<file path="config.mk">
export PLATFORM = asap7
export DESIGN_NAME = access_lock
export DESIGN_NICKNAME = d
export VERILOG_FILES = /design/src/rtl/access_pkg.sv /design/src/rtl/access_timer.sv /design/src/rtl/access_lock.sv
export SDC_FILE = /design/constraint.sdc
export NUM_CORES = 1
export LEC_CHECK = 0
export ABC_AREA = 0
export BUFFER_PORTS_ARGS = -buffer_cell BUFx2_ASAP7_75t_R
export CORE_ASPECT_RATIO = 1.75
export CORE_MARGIN = 1
export CORE_UTILIZATION = 55
export CORNER = TC
export CTS_CLUSTER_SIZE = 40
export DETAILED_ROUTE_END_ITERATION = 12
export PLACE_DENSITY = 0.81
export SYNTH_ARGS = -nofsm -noshare
export SYNTH_HDL_FRONTEND = slang
export SYNTH_HIERARCHICAL = 1
export SYNTH_MINIMUM_KEEP_SIZE = 0
export SYNTH_SLANG_ARGS = --single-unit
</file>
<file path="constraint.sdc">
# times in ps, capacitances in fF
create_clock -name CLK -period 420 [get_ports CLK]
set_clock_uncertainty 10 [all_clocks]
set_input_delay 84 -clock CLK [delete_from_list [all_inputs] [get_ports CLK]]
set_output_delay 84 -clock CLK [all_outputs]
set_load 0.5 [all_outputs]
</file>
<file path="src/rtl/access_pkg.sv">
// Shared types, widths and key helper for the access controller.
package access_pkg;

   typedef enum logic [1:0] {
      ST_ENTRY   = 2'b00,
      ST_OK      = 2'b01,
      ST_LOCKED  = 2'b10,
      ST_ILLEGAL = 2'b11
   } state_t;

   localparam int KEY_MAX_W = 256;

   function automatic int width_of(input int n);
      return (n <= 2) ? 1 : $clog2(n);
   endfunction

   function automatic int fail_w(input int max_fails);
      return width_of(max_fails + 1);
   endfunction

   function automatic int idx_w(input int num_digits);
      return width_of(num_digits);
   endfunction

   function automatic int timer_w(input int lock_c, input int idle_c);
      return width_of((lock_c > idle_c) ? lock_c : idle_c);
   endfunction

   localparam int DEF_FAIL_W  = fail_w(3);
   localparam int DEF_IDX_W   = idx_w(4);
   localparam int DEF_TIMER_W = timer_w(50_000_000, 0);

   // First digit lives in the most significant slice of the key.
   function automatic logic [31:0] key_digit(
      input logic [KEY_MAX_W-1:0] key,
      input int                   dw,
      input int                   nd,
      input int                   idx
   );
      logic [31:0] mask;
      mask = (32'h1 << dw) - 32'h1;
      return 32'(key >> ((nd - 1 - idx) * dw)) & mask;
   endfunction

endpackage

</file>
<file path="src/rtl/access_timer.sv">
// Loadable down-counter, shared by lockout and idle timeout.
module access_timer #(
   parameter int W = 8
) (
   input  logic         CLK,
   input  logic         RST,
   input  logic         load,
   input  logic [W-1:0] load_val,
   input  logic         en,
   output logic         zero
);

   logic [W-1:0] count;

   always_ff @(posedge CLK) begin
      if (!RST) begin
         count <= '0;
      end else if (load) begin
         count <= load_val;
      end else if (en && count != '0) begin
         count <= count - W'(1);
      end
   end

   assign zero = (count == '0);

endmodule

</file>
<file path="src/rtl/access_lock.sv">
// Password entry, access gating of player load strobes and timed lockout.
module access_lock
   import access_pkg::*;
#(
   parameter int DIGIT_W     = 4,
   parameter int NUM_DIGITS  = 4,
   parameter logic [NUM_DIGITS*DIGIT_W-1:0] KEY = 16'h3153,
   parameter int NUM_CH      = 2,
   parameter int MAX_FAILS   = 3,
   parameter int LOCK_CYCLES = 50_000_000,
   parameter int IDLE_CYCLES = 0
) (
   input  logic                          CLK,
   input  logic                          RST,
   input  logic [DIGIT_W-1:0]            pword,
   input  logic                          pword_enter,
   input  logic [NUM_CH-1:0]             load_in,
   output logic [NUM_CH-1:0]             load_out,
   output logic                          pass_red,
   output logic                          pass_green,
   output logic                          locked,
   output logic [fail_w(MAX_FAILS)-1:0]  fail_count,
   output logic [1:0]                    currentstate
);

   localparam int IDX_W  = idx_w(NUM_DIGITS);
   localparam int TW     = timer_w(LOCK_CYCLES, IDLE_CYCLES);
   localparam int FAIL_W = fail_w(MAX_FAILS);
   localparam bit IDLE_EN = (IDLE_CYCLES > 0);

   localparam logic [KEY_MAX_W-1:0] KEY_EXT = KEY_MAX_W'(KEY);
   localparam logic [IDX_W-1:0] LAST_IDX = IDX_W'(NUM_DIGITS - 1);
   localparam logic [TW-1:0] LOCK_RL = TW'(LOCK_CYCLES - 1);
   localparam logic [TW-1:0] IDLE_RL =
      TW'(IDLE_EN ? IDLE_CYCLES - 1 : 0);

   state_t              state, state_n;
   logic [IDX_W-1:0]    idx, idx_n;
   logic                mis, mis_n;
   logic [FAIL_W-1:0]   fail_n;
   logic [NUM_CH-1:0]   load_n;
   logic                t_load, t_en, t_zero;
   logic [TW-1:0]       t_val;
   logic [31:0]         key_dig;
   logic                cur_mis;

   assign key_dig = key_digit(KEY_EXT, DIGIT_W, NUM_DIGITS, int'(idx));
   assign cur_mis = (32'(pword) != key_dig);

   access_timer #(.W(TW)) u_timer (
      .CLK      (CLK),
      .RST      (RST),
      .load     (t_load),
      .load_val (t_val),
      .en       (t_en),
      .zero     (t_zero)
   );

   always_ff @(posedge CLK) begin
      if (!RST) begin
         state      <= ST_ENTRY;
         idx        <= '0;
         mis        <= 1'b0;
         fail_count <= '0;
         load_out   <= '0;
      end else begin
         state      <= state_n;
         idx        <= idx_n;
         mis        <= mis_n;
         fail_count <= fail_n;
         load_out   <= load_n;
      end
   end

   always_comb begin
      state_n = state;
      idx_n   = idx;
      mis_n   = mis;
      fail_n  = fail_count;
      t_load  = 1'b0;
      t_val   = '0;
      t_en    = 1'b0;
      unique case (state)
         ST_ENTRY: begin
            if (pword_enter) begin
               if (idx == LAST_IDX) begin
                  idx_n = '0;
                  mis_n = 1'b0;
                  if (!(mis || cur_mis)) begin
                     state_n = ST_OK;
                     fail_n  = '0;
                     t_load  = 1'b1;
                     t_val   = IDLE_RL;
                  end else if (int'(fail_count) + 1 < MAX_FAILS) begin
                     fail_n = fail_count + FAIL_W'(1);
                  end else begin
                     state_n = ST_LOCKED;
                     fail_n  = FAIL_W'(MAX_FAILS);
                     t_load  = 1'b1;
                     t_val   = LOCK_RL;
                  end
               end else begin
                  idx_n = idx + IDX_W'(1);
                  mis_n = mis || cur_mis;
               end
            end
         end
         ST_OK: begin
            // Enter and timeout together still give one logout.
            if (pword_enter) begin
               state_n = ST_ENTRY;
            end else if (IDLE_EN) begin
               if (|load_in) begin
                  t_load = 1'b1;
                  t_val  = IDLE_RL;
               end else if (t_zero) begin
                  state_n = ST_ENTRY;
               end else begin
                  t_en = 1'b1;
               end
            end
         end
         ST_LOCKED: begin
            if (t_zero) begin
               state_n = ST_ENTRY;
               fail_n  = '0;
            end else begin
               t_en = 1'b1;
            end
         end
         default: begin
            state_n = ST_ENTRY;
            idx_n   = '0;
            mis_n   = 1'b0;
            fail_n  = '0;
         end
      endcase
   end

   always_comb begin
      pass_red     = (state != ST_OK);
      pass_green   = (state == ST_OK);
      locked       = (state == ST_LOCKED);
      currentstate = state;
      load_n       = '0;
      if (state == ST_OK && state_n == ST_OK) begin
         load_n = load_in;
      end
   end

endmodule

</file>
# == Word-level counts from Yosys, hierarchy flattened ==
# Index checks and enable logic that the tools add are counted.
# classes
shifts,1
n_mux,33
n_reduce_logical,11
order_cmp,1
bitwise_logic,2
addsub,5
n_eq_ne,9
# op_table
operator,count
$mux 26,7
$shr 14x32->4 const A,1
$logic_not 26->1,1
$mux 2,13
$reduce_bool 26->1,1
$sub 26x1->26 const B,1
$pmux 2 s3,2
$mux 1,9
$add 2x1->2 const B,2
$eq 2x1->1 const B,2
$eq 2x2->1 const B,2
$ne 2x1->1 const B,2
$ne 2x2->1 const B,2
$ne 4x4->1,1
$pmux 2 s2,1
$reduce_and 2->1,2
$reduce_and 4->1,1
$add 2x1->3 const B,1
$lt 3x2->1 const B,1
$sub 2x2->3 const A,1
$logic_and 1x1->1,2
$logic_not 2->1,1
$not 1->1,2
$pmux 1 s2,1
3 further kinds,3
# word_totals
input_bits,9
register_bits,35
output_inout_bits,9

# == Logic depth before layout (Yosys ltp) ==
# Gate-level depths: netlist (run 1).
# depth
depth_word,11
mapped_depth,13

# == Modules after synthesis ==
# The synthesis (run 1) kept the hierarchy.
# modules_own_cells
mod,instances,area_per_inst_um2,seq_area_each_um2,cells_each
access_timer,1,28.518,7.582,229
access_lock,1,7.727,2.624,70

# == Least setup slack after synthesis (run 1) ==
# No wires, ideal clock.
# synth_timing
path_kind,reg2reg
start,reg u_timer.count[2]
end,reg u_timer.count[14]
setup_time_ps,20.1
arrival_time_ps,376.6
period_less_slack_ps,406.7
stages_incl_launch_ff,12
slack_ps,13.3
path_cell_list,DFFHQNx1 -> AND5x2 -> NAND2x1 -> OR3x1 -> INVx1 -> INVx1 -> AND3x1 -> AND2x2 -> OA31x2 -> BUFx2 -> AOI21x1 -> OA211x2
# synth_between
elab_chain_cells,5
# synth_rtl
element,line_no,source
"start, declared",access_timer.sv:13,logic [W-1:0] count;
"start signal, assigned",access_timer.sv:19,count <= load_val;
"start signal, assigned",access_timer.sv:21,count <= count - W'(1);
$logic_not 26->1,access_timer.sv:25,assign zero = (count == '0);
net t_zero,access_lock.sv:42,"logic t_load, t_en, t_zero;"
$mux 1,access_lock.sv:124,if (t_zero) begin
$mux 1,access_lock.sv:83,unique case (state)
net t_en,access_lock.sv:42,
$logic_and 1x1->1,access_timer.sv:20,end else if (en && count != '0) begin
$reduce_bool 2->1 (no source line),n/a,
# The timed path passes the listed nets, and every way through them passes these cells. The select of a mux whose other input is x is not followed.
# A chain may end at the register's enable or synchronous reset.

# == Worst setup path in the final report (run 1) ==
# layout_timing
start,reg u_timer.count[25]
end,reg u_timer.count[19]
# The elaborated chain is that of the path after synthesis.

==> impl_results.md, run 1 <==
* Run status: finished clean
* M2 usage at 0.173
* Gate Count Post-Synth at 299
* Final hold vios at 0
* Via count at 2,972
* Compound-Gate Fraction of Synth Area at 0.280
* First-pass iteration count of the detailed router at 2
* M2 Routed Length at 250 um
* Combined area of the multi-input logic cells at 22.6 um2
* DIE AREA at 104 um2
* Antenna Cells at 0
* CTS clk-pin slew, worst paths at 32 ps
* Vias in the first global route at 2,716
* RSZ-0062 raised after global routing: false
* Final min period at 398 ps
* Synth warnings at 33
* Largest net degree at the start of global routing at 35
* Slew HR at 0.588
* WL per Instance at 1.85 um
* Starting density of the core at 0.564
* XOR/XNOR Fraction of Synth Area at 0.0362
* GRT M3 Usage at 0.232
* FF/Latch Area at 10.2 um2
* Share of the yosys chip area belonging to registers at 0.282
* Total Nets Final at 353
* GP Congestion at 0.537
* Post-detail-place hpwl at 599 um
* Iteration-0 DRC Markers at 55
* Clock sink total at 35
* IO Count at 18
* Total CTS buffers at 5
* Standard-cell rows at 39
* M4 Use GR at 0.0191
* Die Y at 12.7 um
* CTS HTree Levels at 2
* First-pass GRT wire length at 1.26 mm
* CP Data Required Time at 453 ps
* Synth unique cells at 41
* GRT Util Overall at 0.0954
* Final period util at 0.947
* Setup CP Type: flip-flop to flip-flop
* WL final at 784 um
* Quantity of I/O buffers inserted on ports at 17
* VDD IR-drop max at 1.40 mV
* FMAX at 2510 MHz
* Seq cells post-synth at 35
* Clk buf depth at 2
* Core area at 64.3 um2
* Crit start category: flip-flop
* Critical Path Sink Type: flip-flop
* # DRC at 0
* Crit. Startpoint: u_timer/count[25]$_SDFFE_PN0P_
* CTS-repair resized insts at 0
* CTS tree: built
* Finished Core Util at 0.651
* Final Max Slew Viols at 0
* M4 WL at 51 um
* Clock root buffer: BUFx2
* Chip Width at 8.14 um
* Hold buffer count at cts at 0
* Largest family of logic cells by synthesized area: simple AND/OR/NAND/NOR gates
* Pwr dens at 4020 mW/mm2
* Area growth, synth to finish at 15.4%
* Post-synthesis simple-gate area fraction at 0.309
* Critical path arrival at 431 ps
* Worst Tran Pin Value at 132 ps
* Layout cell share with drive strength beyond 1 at 0.386
* Hold path startpoint: load_in[0]
* HP Class: input pin to flip-flop
* Synth Area per Inst at 0.121 um2
* Avg Vias per Cell at 7.03
* Cell Area, Synth at 36.2 um2
* CP Max Fanout at 13
* Routed M3 length at 462 um
* Post-synthesis adder-cell area fraction at 0
* Antenna viol nets, final at 0
* Post CTS Setup Buffer Count at 0
* GRT Max-Usage Layer: M3
* Total grt overflow at 0
* Clock latency on the worst-skew pair at 54 ps
* Leakage at 46.8 nW
* Reg2reg start: u_timer/count[25]$_SDFFE_PN0P_
* Final Setup Violations at 0
* Max-cap viol count at 0
* Setup_tns at 0 ps
* Fill cells at 366
==> stage by stage <==
step           hold slack (ps)  instance area [um2]  setup WS, ps  power (mW)  std cells
3_5_place_dp              59.1                 41.2          8.99       0.116        415
5_1_grt                   28.3                 41.8          15.1       0.172        423
2_1_floorplan             55.6                 36.6          13.3       0.113        306
4_1_cts                   30.7                 41.8          27.8       0.168        423
3_3_place_gp              58.7                 41.2          11.9       0.116        415
6_report                  32.2                 41.8          22.3       0.168        423
==> cells in the mapped netlist, drive strengths merged <==
cell type / number / area, um2
OA211: 12 / 1.40
OA21: 20 / 2.04
NOR3: 3 / 0.481
NAND2: 12 / 1.05
AND3: 32 / 2.81
XNOR2: 8 / 1.31
AOI221: 1 / 0.204
NOR2: 6 / 0.525
AND5: 6 / 0.875
BUF: 15 / 1.50
OR2: 6 / 0.525
INV: 41 / 1.85
AOI211: 3 / 0.525
AO22: 2 / 0.262
AO211: 1 / 0.233
TIELO: 1 / 0.0437
AND4: 15 / 1.62
OR4: 2 / 0.204
DFFHQN: 35 / 10.2
AOI22: 1 / 0.146
AOI21: 8 / 0.933
AO21: 9 / 0.787
AND2: 19 / 1.66
OA31: 1 / 0.219
AO32: 12 / 1.40
OAI21: 9 / 1.05
AO221: 3 / 0.467
NAND3: 3 / 0.481
AO31: 2 / 0.467
OR3: 11 / 0.962
==> routing by layer <==
| layer | share of wire | vias to the layer above |
|---|---|---|
| M1 | - | 1156 |
| M7 | 0 | - |
| M2 | 0.32 | 1639 |
| M6 | 0 | 0 |
| M3 | 0.59 | 161 |
| M5 | 0.026 | 0 |
| M4 | 0.065 | 16 |
==> critical path, cell delays in order, from the launching register on <==
cell and delay, ps:
DFFHQNx1 69, AND2x2 34, NAND3x1 24, OR3x1 25, INVx1 9, INVx1 11, AND3x1 46, AND2x2 31
OA31x2 54, BUFx3 32, OA21x2 22, OR2x2 18
==> sequential cells by signal, indices dropped and copies added (netlist names) <==
register / cells
u_timer/count: 26
currentstate: 2
fail_count: 2
idx: 2
load_out: 2
mis: 1
==> layout by cell type, fill, tap and decap left out, types with 3 or more instances in the layout <==
master and count:
NOR2x1 6, OAI21x1 9, NAND3x1 3, AND5x1 5, BUFx2 23, OA211x2 12, DFFHQNx1 35, AND2x2 19
AND4x1 9, AO32x1 12, OA21x2 20, XNOR2x2 6, NOR3x1 3, AND3x1 31, INVx1 39, AOI21x1 8
OR3x1 11, TIELOx1 8, OR2x2 6, BUFx3 28, AO21x1 9, AND4x2 6, AOI211x1 3, NAND2x1 12
==> area by class of cell <==
cell class	count	share of cell area
inverter	41	0.0443
sequential	35	0.244
multi-input combinational	207	0.541
tie	8	0.00837
tap	78	0.0544
clock buffer	8	0.0160
timing repair buffer	46	0.0917
==> report_power, final <==
group / switching (mW) / internal [mW] / total (mW) / leakage (nW)
registers: 0.000625 / 0.0985 / 0.0991 / 7.67
clock network: 0.0335 / 0.0230 / 0.0565 / 0.682
logic: 0.00646 / 0.00609 / 0.0126 / 38.4
total: 0.0406 / 0.128 / 0.168 / 46.8
==> worst paths after layout <==
path	cells after the start	endpoint	slack [ps]
hold reg to reg	1	u_timer/count[6]$_SDFFE_PN0P_	59
setup reg to reg	11	u_timer/count[19]$_SDFFE_PN0P_	22
hold / removal	2	load_out[0]$_SDFF_PN0_	32
setup / recovery	11	u_timer/count[19]$_SDFFE_PN0P_	22
==> cell families (layout without fill, tap and decap cells) <==
group | Yosys count | after routing
AND/OR/NAND/NOR | 115 | 115
XOR/XNOR | 8 | 8
buffers and inverters | 56 | 95
other | 1 | 8
AO/OA/AOI/OAI | 84 | 84
flip-flops | 35 | 35
(Power assumes the default switching activity.)
==> run 2: changes to the inputs <==
CORE_UTILIZATION = 54   (was 55)
SYNTH_HIERARCHICAL = not set   (was 1)
SYNTH_MINIMUM_KEEP_SIZE = not set   (was 0)
==> run 2 against run 1 <==
Combinational power fell by 19%. Synthesized cell count fell by 22%. Largest power group unchanged. Final area fell by 22%. Power rose by 1.5%. First-iteration DRC count rose by 75%.
==> impl_results.md, run 2 <==
* Commonest non-fill, non-tap cells in the layout: DFFHQNx1, INVx1, BUFx2
* Synth unique cells at 31
* Layout cell share with drive strength beyond 1 at 0.357
* Max reg flops at 26
* CTS tree: built
* CP Cell Sequence: XNOR2x1, XNOR2x1, OR5x1, AO21x1, AND2x4, AO32x1
* Quantity of I/O buffers inserted on ports at 17
* Gate Count Post-Synth at 232
* Critical Path Sink Type: flip-flop
* Placed cell count at 311
* Iteration-0 DRC Markers at 96
* CTS clk-pin slew, worst paths at 35 ps
* Slowest CP cell: DFFHQNx1
* Clock root buffer: BUFx2
* Top cells by area, synth: DFFHQNx1, OA211x2, AND4x1
* Final Setup Violations at 0
* Avg Vias per Cell at 6.35
* CP Data Required Time at 459 ps
* Antenna Cells at 0
* Post CTS Setup Buffer Count at 0
* Final Max Slew Viols at 0
* GRT Util Overall at 0.0755
* Clk buf depth at 2
* Via count at 2,025
* Vias in the first global route at 2,042
* Leakage at 35.3 nW
* CTS HTree Levels at 2
* FMAX at 2820 MHz
* Commonest cells post-synth: DFFHQNx1, INVx1, AND4x1
* VDD IR-drop max at 3.06 mV
* Cell Area, Synth at 29.6 um2
* Antenna viol nets, final at 0
* Setup CP Type: flip-flop to flip-flop
* Seq cells post-synth at 35
* Share of the synthesized area in the top cell type at 0.345
* WL per Instance at 1.61 um
* Worst Tran Pin Value at 123 ps
* Most common cell in the netlist: DFFHQNx1
* Cell mode on critical path: XNOR2x1
* Core area at 52.6 um2
* Die Y at 11.8 um
* Total grt overflow at 0
* Largest net degree at the start of global routing at 23
* Run status: finished clean
* FF/Latch Area at 10.2 um2
* RSZ-0062 raised after global routing: false
* Share of the yosys chip area belonging to registers at 0.345
* Fraction of registers with async set/reset at 0
* Synth Flop Type: DFFHQNx1
* CP Max Fanout at 11
* Commonest non-fill, non-tap cell in the layout: DFFHQNx1
* Standard-cell rows at 35
* Max-cap viol count at 0
* Finished Core Util at 0.623
* CTS-repair resized insts at 0
* Clock sink total at 35
* Pwr dens at 5220 mW/mm2
* Clock latency on the worst-skew pair at 53 ps
* Synth Area per Inst at 0.128 um2
* Total Nets Final at 257
* Post-detail-place hpwl at 387 um
* Final hold vios at 0
* Slew HR at 0.614
* Most flops, register: u_timer.count
* GP Congestion at 0.498
* WL final at 515 um
* Setup_tns at 0 ps
* Final period util at 0.844
* Chip Width at 7.60 um
* Pwr Total at 0.171 mW
* Non-filler instance count after layout at 319
* IO Count at 18
* First-pass iteration count of the detailed router at 3
* Starting density of the core at 0.563
* Area growth, synth to finish at 10.6%
* Total CTS buffers at 5
* Largest area contributor in the netlist: DFFHQNx1
* Fill cells at 294
* Final min period at 355 ps
* Critical path arrival at 394 ps
* Hold buffer count at cts at 0
* HP Class: input pin to flip-flop
* First-pass GRT wire length at 890 um
* # DRC at 0
* Syn_nets at 241
* DIE AREA at 89.6 um2
* Crit start category: flip-flop
* Synth warnings at 1
* Combined area of the multi-input logic cells at 16.8 um2
* Crit path largest cell delay at 81 ps
[run 2: routing by layer]
| metal | wire (um) | GRT usage | vias to the layer above |
|---|---|---|---|
| M1 | - | - | 850 |
| M2 | 185 | 0.146 | 1099 |
| M3 | 290 | 0.176 | 66 |
| M4 | 28 | 0.0178 | 10 |
| M5 | 11 | 0.0226 | 0 |
| M6 | 0 | 0 | 0 |
| M7 | 0 | 0 | - |
[run 2: power by group]
part	switching (mW)	total [mW]	internal, mW
sequential	0.00106	0.0997	0.0986
combinational	0.00492	0.0102	0.00524
clock	0.0337	0.0610	0.0273
[run 2: through the flow]
step           instance area, um2  hold WS [ps]  worst slack, ps
5_1_grt                      32.7          30.9             52.4
3_3_place_gp                 32.0          62.0             56.3
4_1_cts                      32.7          33.7             65.1
3_5_place_dp                 32.0          62.3             55.8
2_1_floorplan                29.6          60.1             93.8
6_report                     32.7          34.2             65.5
[run 2: kinds of logic (layout without fill, tap and decap cells)]
kind of cell,after synthesis,count (layout),share of synthesized area
AO/OA/AOI/OAI,54,54,0.216
buffers and inverters,43,60,0.0877
XOR/XNOR,12,12,0.0660
AND/OR/NAND/NOR,88,88,0.285
flip-flops,35,35,0.345
[run 2: worst max-delay path, delay by kind of cell, from the launching register on]
| family | cells | cell delay, ps |
|---|---|---|
| and+or+nand+nor | 2 | 107 |
| xor gates and xnor gates | 2 | 56 |
| DFF | 1 | 81 |
| AOI/OAI and AO/OA | 2 | 91 |
[run 2: worst paths after layout]
path,from,end,slack (ps),depth (start not counted)
max,idx[0]$_SDFFE_PN0P_,u_timer.count[14]$_SDFFE_PN0P_,65,6
min,load_in[1],load_out[1]$_SDFF_PN0_,34,2
max reg2reg,idx[0]$_SDFFE_PN0P_,u_timer.count[14]$_SDFFE_PN0P_,65,6
min reg2reg,u_timer.count[4]$_SDFFE_PN0P_,u_timer.count[4]$_SDFFE_PN0P_,61,2
[run 2: cell type report]
cell class                      count  share of cell area
Inverter                           31              0.0414
Timing Repair Buffer               21              0.0486
Sequential cell                    35               0.312
Multi-Input combinational cell    154               0.513
Clock inverter                      1             0.00223
Tap cell                           70              0.0624
Clock buffer                        7              0.0209
==> run 3: changes to the inputs <==
ABC_AREA = 1   (was 0)
CORE_UTILIZATION = 61   (was 54)
PLACE_DENSITY = 0.85   (was 0.81)
clock period = 350 ps   (was 420 ps; I/O delays follow)
==> run 3 against run 2 <==
Routed wire length increased by 17%. Highest routed layer unchanged. Sequential share of layout area decreased by 5.6 points. Setup slack got worse by 50 ps. Critical path depth increased by 4. Area after synthesis increased by 23%. Sequential power increased by 20%.
==> impl_results.md, run 3 <==
* Syn_nets at 310
* Clk network pwr share at 0.352
* FMAX at 2990 MHz
* Max-cap viol count at 0
* Final period util at 0.956
* Commonest cells post-synth: NAND2x1, NOR2x1, INVx1
* Max reg flops at 26
* Total CTS buffers at 5
* Core area at 57.7 um2
* Chip Width at 7.83 um
* Standard-cell rows at 37
* Total Nets Final at 330
* M2 Routed Length at 204 um
* Sw Share at 0.257
* Starting density of the core at 0.628
* Avg Vias per Cell at 5.98
* Synth unique cells at 25
* Most flops, register: u_timer.count
* RSZ-0062 raised after global routing: false
* Layout cell share with drive strength beyond 1 at 0.208
* IO Count at 18
* Flop pwr share at 0.558
* Synth Area per Inst at 0.120 um2
* Final Max Slew Viols at 0
* Most common cell in the netlist: NAND2x1
* Post-detail-place hpwl at 477 um
* M4 WL at 30 um
* First-pass iteration count of the detailed router at 2
* Int Pwr at 0.159 mW
* Synth Flop Type: DFFHQNx1
* # DRC at 0
* Worst Tran Pin Value at 87.8 ps
* Vias in the first global route at 2,390
* Area growth, synth to finish at 10.2%
* Antenna Cells at 0
* Flop-to-flop setup slack at 15 ps
* First-pass GRT wire length at 1.03 mm
* VDD IR-drop max at 3.82 mV
* Via count at 2,369
* Setup CP Type: flip-flop to flip-flop
* Critical path arrival at 376 ps
* Die Y at 12.2 um
* Comb power frac at 0.090
* Cell Area, Synth at 36.2 um2
* Antenna viol nets, final at 0
* Routed M3 length at 357 um
* Commonest non-fill, non-tap cells in the layout: NAND2x1, NOR2x1, INVx1
* Top cells by area, synth: DFFHQNx1, NAND2x1, NOR2x1
* Leakage at 40.5 nW
* Post CTS Setup Buffer Count at 0
* Clk buf depth at 2
* Hold buffer count at cts at 0
* Largest net degree at the start of global routing at 17
* Run status: finished clean
* Crit start category: flip-flop
* Clock sink total at 35
* Iteration-0 DRC Markers at 17
* Clock latency on the worst-skew pair at 55 ps
* Fraction of registers with async set/reset at 0
* Final Setup Violations at 0
* Share of the yosys chip area belonging to registers at 0.282
* DIE AREA at 95.5 um2
* Final min period at 335 ps
* CTS tree: built
* HP Class: input pin to flip-flop
* CP Data Required Time at 392 ps
* GRT Util Overall at 0.0846
* Synth warnings at 1
* Pwr Total at 0.215 mW
* Total grt overflow at 0
* Setup_tns at 0 ps
* Quantity of I/O buffers inserted on ports at 17
* WL final at 605 um
* WL per Instance at 1.53 um
* CTS HTree Levels at 2
* Clock root buffer: BUFx2
* GP Congestion at 0.533
* Share of the synthesized area in the top cell type at 0.282
* Commonest non-fill, non-tap cell in the layout: NAND2x1
* Gate Count Post-Synth at 301
* Net switching power figure at 0.0551 mW
* Largest area contributor in the netlist: DFFHQNx1
* Seq cells post-synth at 35
* Critical Path Sink Type: flip-flop
* CTS-repair resized insts at 0
* Pwr dens at 5370 mW/mm2
* CTS clk-pin slew, worst paths at 37 ps
* Slew HR at 0.726
* CP Max Fanout at 14
* Final hold vios at 0
[run 3: power by group through the flow]
stage	logic [mW]	registers, mW	clock network [mW]
final	0.0192	0.120	0.0756
after global placement	0.0191	0.125	0
after CTS	0.0193	0.120	0.0755
after floorplan	0.0170	0.124	0
after detailed placement	0.0192	0.125	0
after global routing	0.0202	0.120	0.0787
[run 3: worst paths after layout]
path                                   from  depth (start not counted)                              to
max           u_timer.count[0]$_SDFFE_PN0P_                         10   u_timer.count[5]$_SDFFE_PN0P_
min                              load_in[1]                          2          load_out[1]$_SDFF_PN0_
max reg2reg   u_timer.count[0]$_SDFFE_PN0P_                         10   u_timer.count[5]$_SDFFE_PN0P_
min reg2reg  u_timer.count[11]$_SDFFE_PN0P_                          2  u_timer.count[11]$_SDFFE_PN0P_
[run 3: area by class of cell]
type	count	area, um2
Clock inverter	1	0.0729
Tap cell	74	2.16
Inverter	38	1.69
Sequential cell	35	10.2
Timing Repair Buffer	24	1.91
Clock buffer	7	0.685
Multi-Input combinational cell	217	23.2
Fill cell	336	17.8
[run 3: per-layer routing]
layer / global-route usage / vias to the layer above / share of wire
M7: 0 / - / 0
M6: 0 / 0 / 0
M5: 0.0272 / 0 / 0.021
M4: 0.0214 / 14 / 0.050
M3: 0.201 / 68 / 0.59
M2: 0.154 / 1293 / 0.34
M1: - / 994 / -
[run 3: kinds of logic (layout without fill, tap and decap cells)]
group,after synthesis,in the layout,synth area share
simple gates,129,129,0.353
compound gates,73,73,0.221
buf+inv,49,70,0.0776
flops,35,35,0.282
xor+xnor,15,15,0.0668
[run 3: critical path: stages, from the launching register on]
cell,delay (ps)
DFFHQNx1,71
NAND2x2,28
NOR2x2,26
NAND2x2,26
NOR2x2,24
NAND2x2,17
NOR2x1,16
AOI21x1,27
NOR2x2,42
NAND2x1,25
AOI21x1,12
[run 3: metrics by stage]
step | hold slack, ps | setup WS, ps | instances | util | cell area, um2
after floorplan | 54.0 | 32.3 | 301 | - | 36.2
after global placement | 57.2 | 24.7 | 388 | 0.679 | 39.2
after detailed placement | 57.5 | 18.4 | 388 | 0.679 | 39.2
after CTS | 18.2 | 17.1 | 396 | 0.692 | 39.9
after global routing | 15.3 | 1.88 | 396 | 0.692 | 39.9
final | 17.9 | 15.3 | 396 | 0.692 | 39.9
